$ cat src/rtl/weight_bram_seq_ctrl.sv
// Weight BRAM sequencer: streams DEPTH words to a MAC over valid/ready and shares the BRAM port with a load port.
// Optional WSEQ_BOUNDS_CHECK_EN drops out-of-range loads and raises a sticky LD_ERR.
module weight_bram_seq_ctrl #(
  parameter int DEPTH = 28,
  parameter int AW    = 5,
  parameter int DW    = 16
) (
  input  logic          CLK,
  input  logic          RST,
  input  logic          START,
  output logic          BUSY,
  output logic          DONE,
  output logic [DW-1:0] W_DATA,
  output logic          W_VALID,
  output logic          W_LAST,
  input  logic          W_READY,
  input  logic          LD_VALID,
  output logic          LD_READY,
  input  logic [AW-1:0] LD_ADDR,
  input  logic [DW-1:0] LD_DATA,
  output logic [AW-1:0] BRAM_ADDR,
  output logic [DW-1:0] BRAM_DI,
  output logic          BRAM_EN,
  output logic          BRAM_WE,
  input  logic [DW-1:0] BRAM_DO
`ifdef WSEQ_BOUNDS_CHECK_EN
  ,
  output logic          LD_ERR
`endif
);

  localparam logic [AW-1:0] LAST_ADDR = AW'(DEPTH - 1);

  typedef enum logic [1:0] {IDLE, READ, DRAIN} state_t;

  state_t        r_state, w_state_nxt;
  logic [AW-1:0] r_rd_cnt;
  logic          r_infl;
  logic          r_done;
  logic [DW-1:0] r_w_data;
  logic          r_w_valid;
  logic          r_w_last;
  logic [AW-1:0] r_bram_addr;
  logic [DW-1:0] r_bram_di;
  logic          r_bram_en;
  logic          r_bram_we;

  logic w_slot_free;
  logic w_issue;
  logic w_ld_acc;
  logic w_ld_wr;
  logic w_done_nxt;

  assign w_slot_free = !r_w_valid || W_READY;

`ifdef WSEQ_BOUNDS_CHECK_EN
  logic r_ld_err;
  logic w_oob;
  assign w_oob   = {{(32-AW){1'b0}}, LD_ADDR} >= 32'(DEPTH);
  assign w_ld_wr = w_ld_acc && !w_oob;
  assign LD_ERR  = r_ld_err;
`else
  assign w_ld_wr = w_ld_acc;
`endif

  always_comb begin
    w_state_nxt = r_state;
    w_issue     = 1'b0;
    w_ld_acc    = 1'b0;
    w_done_nxt  = 1'b0;
    case (r_state)
      IDLE: begin
        if (START)         w_state_nxt = READ;
        else if (LD_VALID) w_ld_acc    = 1'b1;
      end
      READ: begin
        // A stalled in-flight word keeps BRAM_DO valid as long as no new read is issued.
        w_issue = w_slot_free;
        if (w_issue && r_rd_cnt == LAST_ADDR) w_state_nxt = DRAIN;
      end
      DRAIN: begin
        if (r_w_valid && W_READY && r_w_last) begin
          w_done_nxt  = 1'b1;
          w_state_nxt = IDLE;
        end
      end
      default: w_state_nxt = IDLE;
    endcase
  end

  always_ff @(posedge CLK) begin
    if (RST) begin
      r_state     <= IDLE;
      r_rd_cnt    <= '0;
      r_infl      <= 1'b0;
      r_done      <= 1'b0;
      r_w_data    <= '0;
      r_w_valid   <= 1'b0;
      r_w_last    <= 1'b0;
      r_bram_addr <= '0;
      r_bram_di   <= '0;
      r_bram_en   <= 1'b0;
      r_bram_we   <= 1'b0;
`ifdef WSEQ_BOUNDS_CHECK_EN
      r_ld_err    <= 1'b0;
`endif
    end else begin
      r_state   <= w_state_nxt;
      r_done    <= w_done_nxt;
      r_infl    <= w_issue || (r_infl && !w_slot_free);
      r_bram_en <= w_issue || w_ld_wr;
      r_bram_we <= w_ld_wr;

      if (r_state == IDLE && START)             r_rd_cnt <= '0;
      else if (w_issue && r_rd_cnt != LAST_ADDR) r_rd_cnt <= r_rd_cnt + 1'b1;

      if (w_issue) begin
        r_bram_addr <= r_rd_cnt;
      end else if (w_ld_wr) begin
        r_bram_addr <= LD_ADDR;
        r_bram_di   <= LD_DATA;
      end

      if (r_infl && w_slot_free) begin
        r_w_data  <= BRAM_DO;
        r_w_valid <= 1'b1;
        r_w_last  <= (r_bram_addr == LAST_ADDR);
      end else if (W_READY) begin
        r_w_valid <= 1'b0;
        r_w_last  <= 1'b0;
      end
`ifdef WSEQ_BOUNDS_CHECK_EN
      if (w_ld_acc && w_oob) r_ld_err <= 1'b1;
`endif
    end
  end

  assign BUSY      = (r_state != IDLE);
  assign LD_READY  = (r_state == IDLE) && !START;
  assign DONE      = r_done;
  assign W_DATA    = r_w_data;
  assign W_VALID   = r_w_valid;
  assign W_LAST    = r_w_last;
  assign BRAM_ADDR = r_bram_addr;
  assign BRAM_DI   = r_bram_di;
  assign BRAM_EN   = r_bram_en;
  assign BRAM_WE   = r_bram_we;

endmodule

$ cat config.mk
export PLATFORM = ihp-sg13g2
export DESIGN_NAME = weight_bram_seq_ctrl
export DESIGN_NICKNAME = d
export VERILOG_FILES = /design/src/rtl/weight_bram_seq_ctrl.sv
export SDC_FILE = /design/constraint.sdc
export NUM_CORES = 1
export LEC_CHECK = 0
export ABC_AREA = 1
export BUFFER_PORTS_ARGS = -buffer_cell sg13g2_buf_2
export CAP_MARGIN = 20
export CORE_ASPECT_RATIO = 0.7
export CORE_MARGIN = 20
export CORE_UTILIZATION = 54
export DETAILED_ROUTE_END_ITERATION = 10
export PLACE_DENSITY = 0.94
export SLEW_MARGIN = 20
export SYNTH_ARGS = -nofsm -noshare
export SYNTH_HDL_FRONTEND = slang
export SYNTH_SLANG_ARGS = --single-unit
$ cat constraint.sdc
create_clock -name CLK -period 1.8 [get_ports CLK]
set_input_delay 0.27 -clock CLK [delete_from_list [all_inputs] [get_ports CLK]]
set_output_delay 0.27 -clock CLK [all_outputs]
set_load 0.02 [all_outputs]
### Word level (Yosys, flattened, before mapping)

Cells that the tools add are included.
Widths: inputs -> output; s select.

| word-level totals | value |
|---|---|
| flip-flop bits (word level) | 50 |
| input bits | 42 |
| output and inout port bits | 44 |
| logic and storage cells | 58 |

| operators by class | value |
|---|---|
| add/subtract/negate cells | 1 |
| equality and inequality tests | 8 |
| muxes and demuxes | 14 |
| bitwise logic cells | 2 |
| reduce and logical (&&, ||, !) cells | 22 |

Operators with widths:

| kind | number |
|---|---|
| $eq 5x5->1 const B | 2 |
| $mux 5 | 2 |
| $logic_and 1x1->1 | 8 |
| $mux 1 | 8 |
| $mux 2 | 3 |
| $ne 2x2->1 const B | 3 |
| $pmux 2 s3 | 1 |
| $reduce_bool 2->1 | 3 |
| $add 5x1->5 const B | 1 |
| $ne 5x5->1 const B | 1 |
| $reduce_or 2->1 | 2 |
| $logic_not 1->1 | 3 |
| $logic_or 1x1->1 | 3 |
| $reduce_and 3->1 | 1 |
| $eq 2x1->1 const B | 1 |
| $eq 2x2->1 const B | 1 |
| $logic_not 2->1 | 1 |
| $not 1->1 | 2 |
| $reduce_and 2->1 | 1 |

### Longest topological paths before layout

Gate-level depths: netlist (run 1).

| depth | value |
|---|---|
| depth in word-level cells | 5 |
| depth in mapped cells | 8 |
| gate-level depth less buffers | 7 |

### Least setup slack after synthesis (run 1)

OpenSTA, ideal clock, no wires.

| timing path | value |
|---|---|
| path type | input -> register |
| from | in START |
| to | reg r_bram_di[10], in the netlist BRAM_DI[10] |
| setup time | 0.123 ns |
| arrival | 0.839 ns |
| required time | 1.677 ns |
| slack | 0.838 ns |
| cell stages on the path | 5 |
| buffers on the path | 1 |
| path through | nor3_2 -> nand2_2 -> buf_4 -> o21ai_1 -> a21oi_1 |

| on the way | value |
|---|---|
| word-level cells in the longest chain between the ends | 3 |

RTL lines:

| element | RTL line | source |
|---|---|---|
| start: declaration | 10 | `input logic START,` |
| $mux 1 | 73 | `if (START) w_state_nxt = READ;` |
| $mux 1 | 71 | `case (r_state)` |
| $reduce_and 2->1 (no source line) | - |  |
| end signal: assignment | 101 | `r_bram_di <= '0;` |
| end signal: assignment | 121 | `r_bram_di <= LD_DATA;` |
| end: declaration | 44 | `logic [DW-1:0] r_bram_di;` |

No other way between the ends.
A chain may end at the register's enable or synchronous reset.

### Final worst setup path (run 1)

| timing path | value |
|---|---|
| from | reg r_state[1] |
| to | reg r_bram_di[9], in the netlist BRAM_DI[9] |

| on the way | value |
|---|---|
| word-level cells in the longest chain between the ends | 4 |
| elaborated cells between the ends (all ways) | 6 |
| those cells by class | eq/ne (1); mux (2); bitwise (1); reduce/logical (2) |

RTL lines:

| element | RTL line | source |
|---|---|---|
| start: declaration | 36 | `state_t r_state, w_state_nxt;` |
| start signal: assignment | 108 | `r_state <= w_state_nxt;` |
| $eq 2x1->1 | 71 |  |
| $mux 1 | 71 |  |
| $not 1->1 (no source line) | - |  |
| $reduce_and 2->1 (no source line) * | - |  |

Mark *: on every way between the ends. The rest lies on a longest branch, timed or not.

==> results of run 1 <==
-- synth_stat cells, types with 2 or more instances --
cell and n:
nor2_2 2, buf_1 5, buf_4 3, nor4_1 2, nand3_1 4, nand2_1 29, nor2_1 13, a21oi_1 47
nor3_1 3, dfrbpq_1 50, inv_1 46, nand2_2 3, buf_2 3, o21ai_1 40
-- registers in the layout, summed over array words and instances, names as in the netlist --
register	count
W_DATA	16
W_VALID	1
r_rd_cnt	5
W_LAST	1
BRAM_WE	1
BRAM_DI	16
r_state	2
BRAM_EN	1
BRAM_ADDR	5
DONE	1
r_infl	1
-- final timing paths --
path,start,to,cells past startpoint
worst max-delay path,r_state[1],BRAM_DI[9],6
worst min-delay path,BRAM_DO[2],W_DATA[2],3
worst max register to register,r_state[1],BRAM_DI[9],6
worst min register to register,BRAM_DI[0],BRAM_DI[0],2
-- power breakdown --
| group | switching (mW) | internal, mW |
|---|---|---|
| sequential | 0.0222 | 1.58 |
| clock | 0.237 | 0.194 |
| combinational | 0.145 | 0.0874 |
-- final cells by class --
type	instances	area (um2)	share of cell area
Timing Repair Buffer	105	916	0.168
Clock inverter	6	32.7	0.00600
Inverter	47	258	0.0473
Multi-Input combinational cell	148	1300	0.238
Tie cell	50	363	0.0666
Sequential cell	50	2450	0.450
Clock buffer	9	131	0.0240
-- worst register-to-register path: stages, from the launching register on --
cell and delay, ns:
dfrbpq_1 0.23, nor3_2 0.15, nand2_2 0.11, buf_1 0.17, buf_1 0.16, o21ai_1 0.12, a21oi_1 0.05
-- layer usage --
| metal | vias to the layer above | track usage | part of all wire |
|---|---|---|---|
| Metal5 | - | 0 | 0 |
| Metal4 | 0 | 0 | 0.022 |
| Metal3 | 47 | 0.119 | 0.45 |
| Metal2 | 929 | 0.203 | 0.52 |
| Metal1 | 1137 | - | - |
-- cell families (layout without fill, tap and decap cells) --
group | count (synthesis) | in the layout | share of synthesized area
flops | 50 | 50 | 0.595
other cells | 1 | 50 | 0.00176
compound gates | 88 | 88 | 0.195
buf+inv | 58 | 167 | 0.0885
simple gates | 60 | 60 | 0.120
==> reports/results.tsv, run 1 <==
metric	value	unit
worst slew pin tran	0.167	ns
shortest period the worst path allows	1.11	ns
vias in the first global route	2170	
placer congestion estimate	0.581	
Final #Nets	453	
die area	16300	um2
max-fanout violation count	0	
Critical Path RT	1.91	ns
max incr delay on CP	0.23	ns
Site Rows	18	
Setup Buffers After CTS	0	
TritonCTS clock tree	built	
wire length on Metal3	4010	um
core area	7090	um2
Yosys cell types	21	
num tapcells	0	
Initial Utilization	0.581	
detailed-route wire length	8810	um
die height	113	um
Final Hold Viols	0	
CP bufs+invs	2	
R2R Setup Slk	0.69	ns
Post-DRT Antenna Nets	0	
setup TNS	0	ns
final core occ	0.769	
CTS H-tree lvls	3	
filler instances	327	
sequential area share after synthesis	0.595	
fmax	899	MHz
Area Overhead vs Synth	32.2	%
Crit. End Element	register	
# DRC	0	
status	finished clean	
HPWL after DPL	7310	um
hold buffer count at CTS	0	
Synth area leaders	dfrbpq_1 59%, a21oi_1 10%, o21ai_1 8.8%	
Die X-Extent	144	um
Design Area, Final	5450	um2
max-cap violations	0	
Clock Latency Late Sink	0.23	ns
Overflow after GRT	0	
synth warn	1	
RSZ-0062 raised after global routing	false	
Worst IR Drop VDD	4.55	mV
hold slack	0.203	ns
Post-Place Cells	400	
Final Max Tran Viols	0	
Diodes inserted	0	
Iteration-0 DRC Markers	166	
ys flop type	dfrbpq_1	
fraction of layout cells with a size suffix above 1	0.246	
routed len/inst	21.2	um
Setup Crit Path Kind	register to register	
Synth top area share	0.595	
Vias	2113	
wl on Metal2	4610	um
Clock Skew	0.00427	ns
first-pass GRT wire length	14100	um
CTS resizes	0	
CTS root buf	buf_4	
Post-Layout Cell Count	415	
vias per inst	5.09	
Power Density	415	nW/um2
CTS buffer count	9	
post-route worst setup slack	0.688	ns
Pre-Repair DR Iteration Count	4	
initial antenna violation count	0	
syn_area_per_cell	16.0	um2
CP max FO	8	
final period utilization	0.618	
CP max-delay cell	dfrbpq_1	
Rel. slew slack	0.933	
flops & latches, synth	50	
worst hold path type	input port to register	
cell count after synthesis	257	
Placement Cell Area	5280	um2
IO Count	86	
largest net degree at the start of global routing	9	
CTS Sinks	50	
Worst Setup Start Kind	register	
Top delay family on crit path	buffers and inverters	
CP most frequent cell	buf_1	
overall power	2.26	mW
area leader, netlist	dfrbpq_1	
most frequent cells in the layout	85 x buf_2, 52 x inv_1, 50 x dfrbpq_1, 50 x tiehi, 47 x a21oi_1	
CTS max path bufs	2	
DR WL Metal4	190	um
Worst Path Arrival	1.22	ns
Synth Cell Area	4120	um2
pre-CTS setup slack	0.579	ns
Setup-failing EPs final	0	
IO buf count	85	
Leak	129	nW
Worst-path clk slew	0.05	ns
crit-path cells	nor3_2 > nand2_2 > buf_1 > buf_1 > o21ai_1 > a21oi_1	
most common cell after layout, fill and taps aside	buf_2	
Tot GR Track Use	0.0772	
Note: power is estimated with default switching activity, not from simulation.
==> run 2: changes to the inputs <==
--- a/config.mk
+++ b/config.mk
@@ -5,14 +5,14 @@
 export SDC_FILE = /design/constraint.sdc
 export NUM_CORES = 1
 export LEC_CHECK = 0
-export ABC_AREA = 1
+export ABC_AREA = 0
 export BUFFER_PORTS_ARGS = -buffer_cell sg13g2_buf_2
 export CAP_MARGIN = 20
 export CORE_ASPECT_RATIO = 0.7
 export CORE_MARGIN = 20
-export CORE_UTILIZATION = 54
+export CORE_UTILIZATION = 46
 export DETAILED_ROUTE_END_ITERATION = 10
-export PLACE_DENSITY = 0.94
+export PLACE_DENSITY = 0.86
 export SLEW_MARGIN = 20
 export SYNTH_ARGS = -nofsm -noshare
 export SYNTH_HDL_FRONTEND = slang
==> constraint.sdc (replaced) <==
create_clock -name CLK -period 0.93 [get_ports CLK]
set_input_delay 0.1395 -clock CLK [delete_from_list [all_inputs] [get_ports CLK]]
set_output_delay 0.1395 -clock CLK [all_outputs]
set_load 0.02 [all_outputs]
==> run 2 against run 1 <==
The flow now finishes with violations (negative setup slack). Flip-flop and latch count is the same. Utilization shrank 7.8 points. Maximum frequency grew 17%. Critical endpoint is now BRAM_DI[2].
==> reports/results.tsv, run 2 <==
metric	value	unit	change
Multi-input gate area	1560	um2	+20%
syn_area_per_cell	17.4	um2	+8.8%
Synth Cell Area	4080	um2	-0.93%
vias per inst	5.12		+0.47%
Clock Skew	0.00691	ns	+0.00264 ns
initial antenna violation count	0		unchanged
max-cap violations	0		unchanged
CP max-delay cell	dfrbpq_2		
shortest period the worst path allows	0.952	ns	-0.160 ns
Vias	2123		+0.47%
CP max FO	7		-1
Critical Path RT	1.04	ns	-0.87 ns
crit-path cells	nor3_2 > buf_1 > nand2_2 > buf_4 > buf_1 > nand2_1 > a21oi_1		
setup TNS	-0.0736	ns	-0.0736 ns
most frequent cells in the layout	85 x buf_2, 56 x nand2_1, 50 x tiehi, 47 x dfrbpq_1, 39 x a21oi_1		
Worst Setup Start Kind	register		
max incr delay on CP	0.20	ns	-0.03 ns
Top delay family on crit path	buffers and inverters		
filler instances	433		+32%
core area	8490	um2	+20%
vias in the first global route	2211		+1.9%
ys flop type	dfrbpq_1		
Metal2 usage	0.174		-0.0293
fmax	1050	MHz	+17%
Metal4 Track Usage GR	0		unchanged
Iteration-0 DRC Markers	112		-33%
CTS buffer count	9		unchanged
Pre-Repair DR Iteration Count	4		unchanged
die area	18100	um2	+11%
final period utilization	1.02		+0.406
first-pass GRT wire length	14300	um	+1.5%
num tapcells	0		unchanged
violated checks	negative setup slack		
busiest layer in global routing	Metal2		
detailed-route wire length	9690	um	+10%
placer congestion estimate	0.595		+2.4%
Design Area, Final	5860	um2	+7.6%
cell count after synthesis	234		-8.9%
Worst-path clk slew	0.05	ns	about the same
Post-DRT Antenna Nets	0		unchanged
Setup-failing EPs final	5		+5
routed len/inst	23.4	um	+10%
hold buffer count at CTS	0		unchanged
CTS root buf	buf_4		
Worst IR Drop VDD	9.10	mV	+100%
Initial Utilization	0.481		-0.101
IO buf count	85		unchanged
Yosys cell types	29		+38%
CTS Sinks	50		unchanged
Site Rows	20		+2
Rel. slew slack	0.931		-0.00285
CTS max path bufs	2		unchanged
CTS H-tree lvls	3		unchanged
Crit. End Element	register		
fraction of layout cells with a size suffix above 1	0.347		+0.101
worst hold path type	input port to register		
die height	119	um	+5.1%
Synth area leaders	dfrbpq_1 60%, nand2_1 12%, a21oi_1 9.6%		
post-route worst setup slack	-0.0221	ns	-0.710 ns
Synth top area share	0.600		+0.00558
final core occ	0.690		-0.0784
Final #Nets	452		-0.22%
flops & latches, synth	50		unchanged
Overflow after GRT	0		unchanged
most common cell after layout, fill and taps aside	buf_2		
status	finished with violations		
Tot GR Track Use	0.0711		-0.00611
CP most frequent cell	buf_1		
Final Hold Viols	0		unchanged
largest net degree at the start of global routing	9		unchanged
synth cell count leaders	70 x nand2_1, 50 x dfrbpq_1, 43 x a21oi_1		
Diodes inserted	0		unchanged
Placement Cell Area	5380	um2	+1.8%
TritonCTS clock tree	built		
IO Count	86		unchanged
RSZ-0062 raised after global routing	true		
Area Overhead vs Synth	43.6	%	
Setup Crit Path Kind	register to register		
HPWL after DPL	7630	um	+4.3%
synth warn	1		unchanged
sequential area share after synthesis	0.600		+0.00558
top-count cell post-synth	nand2_1		
GR Util Metal3	0.118		-0.000399
worst slew pin tran	0.174	ns	+0.00715 ns
Final Max Tran Viols	0		unchanged
# DRC	0		unchanged
Leak	196	nW	+52%
overall power	4.36	mW	+93%
Power Density	743	nW/um2	+79%
Die X-Extent	153	um	+5.7%
register area	2450	um2	+0.22%
CP bufs+invs	3		+1
Clock Latency Late Sink	0.24	ns	about the same
max-fanout violation count	0		unchanged
area leader, netlist	dfrbpq_1		
Worst Path Arrival	1.07	ns	-0.15 ns
run 2: cell types whose count changed after synthesis, sizes merged, moves of 3 or more:
cell	before	now
nand2b	0	3
a22oi	0	4
a21oi	48	44
o21ai	40	7
inv	47	5
nand2	32	71
nor2	15	9
run 2: worst paths after layout:
check | to | depth (start not counted) | slack (ns) | start
hold / removal | BRAM_DI[13] | 3 | 0.07 | LD_DATA[13]
setup reg to reg | BRAM_DI[2] | 7 | -0.02 | r_state[0]
setup / recovery | BRAM_DI[2] | 7 | -0.02 | r_state[0]
hold reg to reg | BRAM_DI[0] | 2 | 0.30 | BRAM_DI[0]
run 2: routing by layer:
| metal | share of wire | wire, um | vias up |
|---|---|---|---|
| Metal5 | 0 | 0 | - |
| Metal1 | - | - | 1126 |
| Metal3 | 0.44 | 4290 | 48 |
| Metal4 | 0.020 | 196 | 0 |
| Metal2 | 0.54 | 5200 | 949 |
run 2: layout make-up:
cell class                 count  share of cell area
clock buffer                  10              0.0235
clock inverter                 6             0.00557
inverter                       5             0.00464
multi-input combinational    165               0.266
sequential                    50               0.419
tie                           50              0.0619
timing repair buffer         129               0.220
run 2: what timing repair did:
action | 4_1_cts | 5_1_grt
resized for setup | 4 | 38
setup buffers | 3 | 3
endpoints found under the setup margin | 17 | 39
pin swaps | 2 | 11
run 2: per-stage QoR:
stage / setup WS, ns / hold slack (ns) / std cells
global route: -0.0846 / 0.0508 / 415
floorplan: -0.00499 / 0.244 / 283
finish: -0.0221 / 0.0673 / 415
CTS: 0.0000377 / 0.0619 / 412
detailed placement: -0.0466 / 0.287 / 393
global placement: 0.00383 / 0.279 / 392
run 2: cells by family after synthesis:
group | synth area share
compound gates | 0.125
other cells | 0.00178
simple gates | 0.216
flops | 0.600
buf+inv | 0.0494
xor+xnor | 0.00711
run 2: report_power, final:
group	internal [mW]	total, mW	switching [mW]
logic	0.205	0.454	0.249
registers	3.00	3.03	0.0311
clock network	0.388	0.868	0.480
run 2: tightest hold or removal path, cell delays in order:
cell,delay (ns)
buf_2,0.06
nand2_2,0.03
a21oi_2,0.04
==> run 3: changes to the inputs <==
--- a/config.mk
+++ b/config.mk
@@ -11,8 +11,10 @@
 export CORE_ASPECT_RATIO = 0.7
 export CORE_MARGIN = 20
 export CORE_UTILIZATION = 46
+export CTS_BUF_LIST = sg13g2_buf_16
 export DETAILED_ROUTE_END_ITERATION = 10
 export PLACE_DENSITY = 0.86
+export SETUP_SLACK_MARGIN = 0.05
 export SLEW_MARGIN = 20
 export SYNTH_ARGS = -nofsm -noshare
 export SYNTH_HDL_FRONTEND = slang
==> run 3 against run 2 <==
The run now ends clean. Via count shrank 0.85%. Total power grew 28%. Largest power group unchanged. Highest routed layer unchanged. Final cell count shrank 0.48%.
==> reports/results.tsv, run 3 (synthesized netlist as in run 2, its figures left out) <==
metric	value	unit	change
largest net degree at the start of global routing	9		unchanged
status	finished clean		
CTS root buf	buf_16		
Clock Latency Late Sink	0.16	ns	-0.08 ns
Worst-path clk slew	0.02	ns	-0.03 ns
Power Density	913	nW/um2	+23%
Worst Hold Depth	3		unchanged
detailed-route wire length	9840	um	+1.5%
critical hold path startpoint	LD_DATA[13]		
Final Hold Viols	0		unchanged
Worst Path Arrival	0.95	ns	-0.12 ns
IO Count	86		unchanged
initial antenna violation count	0		unchanged
TritonCTS clock tree	built		
wire length on Metal3	4080	um	-5.1%
num tapcells	0		unchanged
R2R cell count	5		-2
Rel. slew slack	0.917		-0.0134
worst slew pin tran	0.208	ns	+0.0335 ns
Die X-Extent	153	um	unchanged
# DRC	0		unchanged
DR WL Metal4	176	um	-10%
R2R Setup Slk	0.02	ns	+0.04 ns
Clock Skew	0.00287	ns	-0.00404 ns
Area Overhead vs Synth	49.8	%	
Placement Cell Area	5250	um2	-2.5%
Diodes inserted	0		unchanged
Setup-failing EPs final	0		-5
Iteration-0 DRC Markers	98		-13%
Worst Setup Start Kind	register		
Setup Crit Path Kind	register to register		
die height	119	um	unchanged
Post-DRT Antenna Nets	0		unchanged
most frequent cells in the layout	98 x buf_2, 55 x nand2_1, 50 x tiehi, 47 x dfrbpq_1, 30 x a21oi_1		
wl on Metal2	5580	um	+7.3%
Initial Utilization	0.481		unchanged
Leak	188	nW	-3.9%
CTS Sinks	50		unchanged
first-pass GRT wire length	14100	um	-1.6%
max-cap violations	0		unchanged
RR Endpoint	BRAM_ADDR[4]		
Pre-Repair DR Iteration Count	4		unchanged
Overflow after GRT	0		unchanged
most common cell after layout, fill and taps aside	buf_2		
origin of the critical flop-to-flop path	r_state[0]		
vias in the first global route	2158		-2.4%
Final #Nets	450		-0.44%
max-fanout violation count	0		unchanged
Tot GR Track Use	0.0703		-0.000882
Crit. End Element	register		
CTS max path bufs	2		unchanged
CTS buffer count	9		unchanged
Critical Path RT	0.97	ns	-0.07 ns
die area	18100	um2	unchanged
CTS H-tree lvls	3		unchanged
final period utilization	0.983		-0.0403
shortest period the worst path allows	0.915	ns	-0.0375 ns
hold buffer count at CTS	0		unchanged
worst hold path type	input port to register		
CP max FO	6		-1
WHS Endpoint	BRAM_DI[13]		
fraction of layout cells with a size suffix above 1	0.392		+0.0453
core area	8490	um2	unchanged
placer congestion estimate	0.535		-10%
vias per inst	5.10		-0.37%
fmax	1090	MHz	+4.1%
Vias	2105		-0.85%
setup TNS	0	ns	+0.0736 ns
Worst IR Drop VDD	10.7	mV	+17%
Design Area, Final	6110	um2	+4.3%
routed len/inst	23.8	um	+2.0%
Final Max Tran Viols	0		unchanged
Site Rows	20		unchanged
RSZ-0062 raised after global routing	true		
HPWL after DPL	7470	um	-2.1%
IO buf count	85		unchanged
-- run 3: cell count changes in the layout (fill, tap and decap cells not counted), sizes merged --
cell / previous run / this run
buf: 139 / 136
inv: 11 / 12
-- run 3: where the power goes --
| group | switching [mW] | internal [mW] |
|---|---|---|
| Combinational | 0.254 | 0.195 |
| Clock | 0.649 | 1.43 |
| Sequential | 0.0316 | 3.02 |
-- run 3: metal layers --
metal,GRT usage,part of all wire,vias to the layer above
Metal1,-,-,1128
Metal2,0.180,0.57,938
Metal3,0.111,0.41,39
Metal4,0,0.018,0
Metal5,0,0,-
-- run 3: area by class of cell --
type | instances | area, um2
sequential | 50 | 2450
fill | 407 | 2380
multi-input combinational | 165 | 1620
timing repair buffer | 127 | 1200
clock buffer | 9 | 408
tie | 50 | 363
clock inverter | 7 | 38.1
inverter | 5 | 27.2
-- run 3: how the worst max path moves through the flow --
stage               start      endpoint  slack, ns  cells past startpoint
2_1_floorplan  r_state[1]  BRAM_ADDR[4]     -0.005                      6
4_1_cts        r_state[1]    BRAM_DI[9]       0.02                      5
6_report       r_state[0]  BRAM_ADDR[4]       0.02                      5
3_3_place_gp        START    BRAM_DI[3]       0.02                      6
3_5_place_dp        START    BRAM_DI[9]      -0.03                      6
5_1_grt        r_state[1]   r_rd_cnt[2]      -0.04                      5
-- run 3: timing repair --
item / CTS / global route
pin swaps: 3 / 15
setup buffers: 7 / 11
cloned: 0 / 0
endpoints found under the setup margin: 29 / 44
gates resized for setup: 8 / 44
-- run 3: critical path, stage by stage, from the launching register on --
cell	delay (ns)
dfrbpq_2	0.21
nor3_2	0.14
and2_2	0.18
buf_8	0.10
a22oi_1	0.08
a21oi_2	0.07
-- run 3: through the flow --
step | utilization | hold WS [ns] | total power [mW] | worst slack [ns] | instances
after CTS | 0.682 | 0.132 | 5.54 | 0.0191 | 402
final | 0.720 | 0.142 | 5.58 | 0.0154 | 413
after global placement | 0.618 | 0.270 | 3.43 | 0.0242 | 379
after floorplan | - | 0.244 | 3.27 | -0.00499 | 283
after global routing | 0.720 | 0.133 | 5.73 | -0.0404 | 413
after detailed placement | 0.618 | 0.273 | 3.44 | -0.0273 | 379
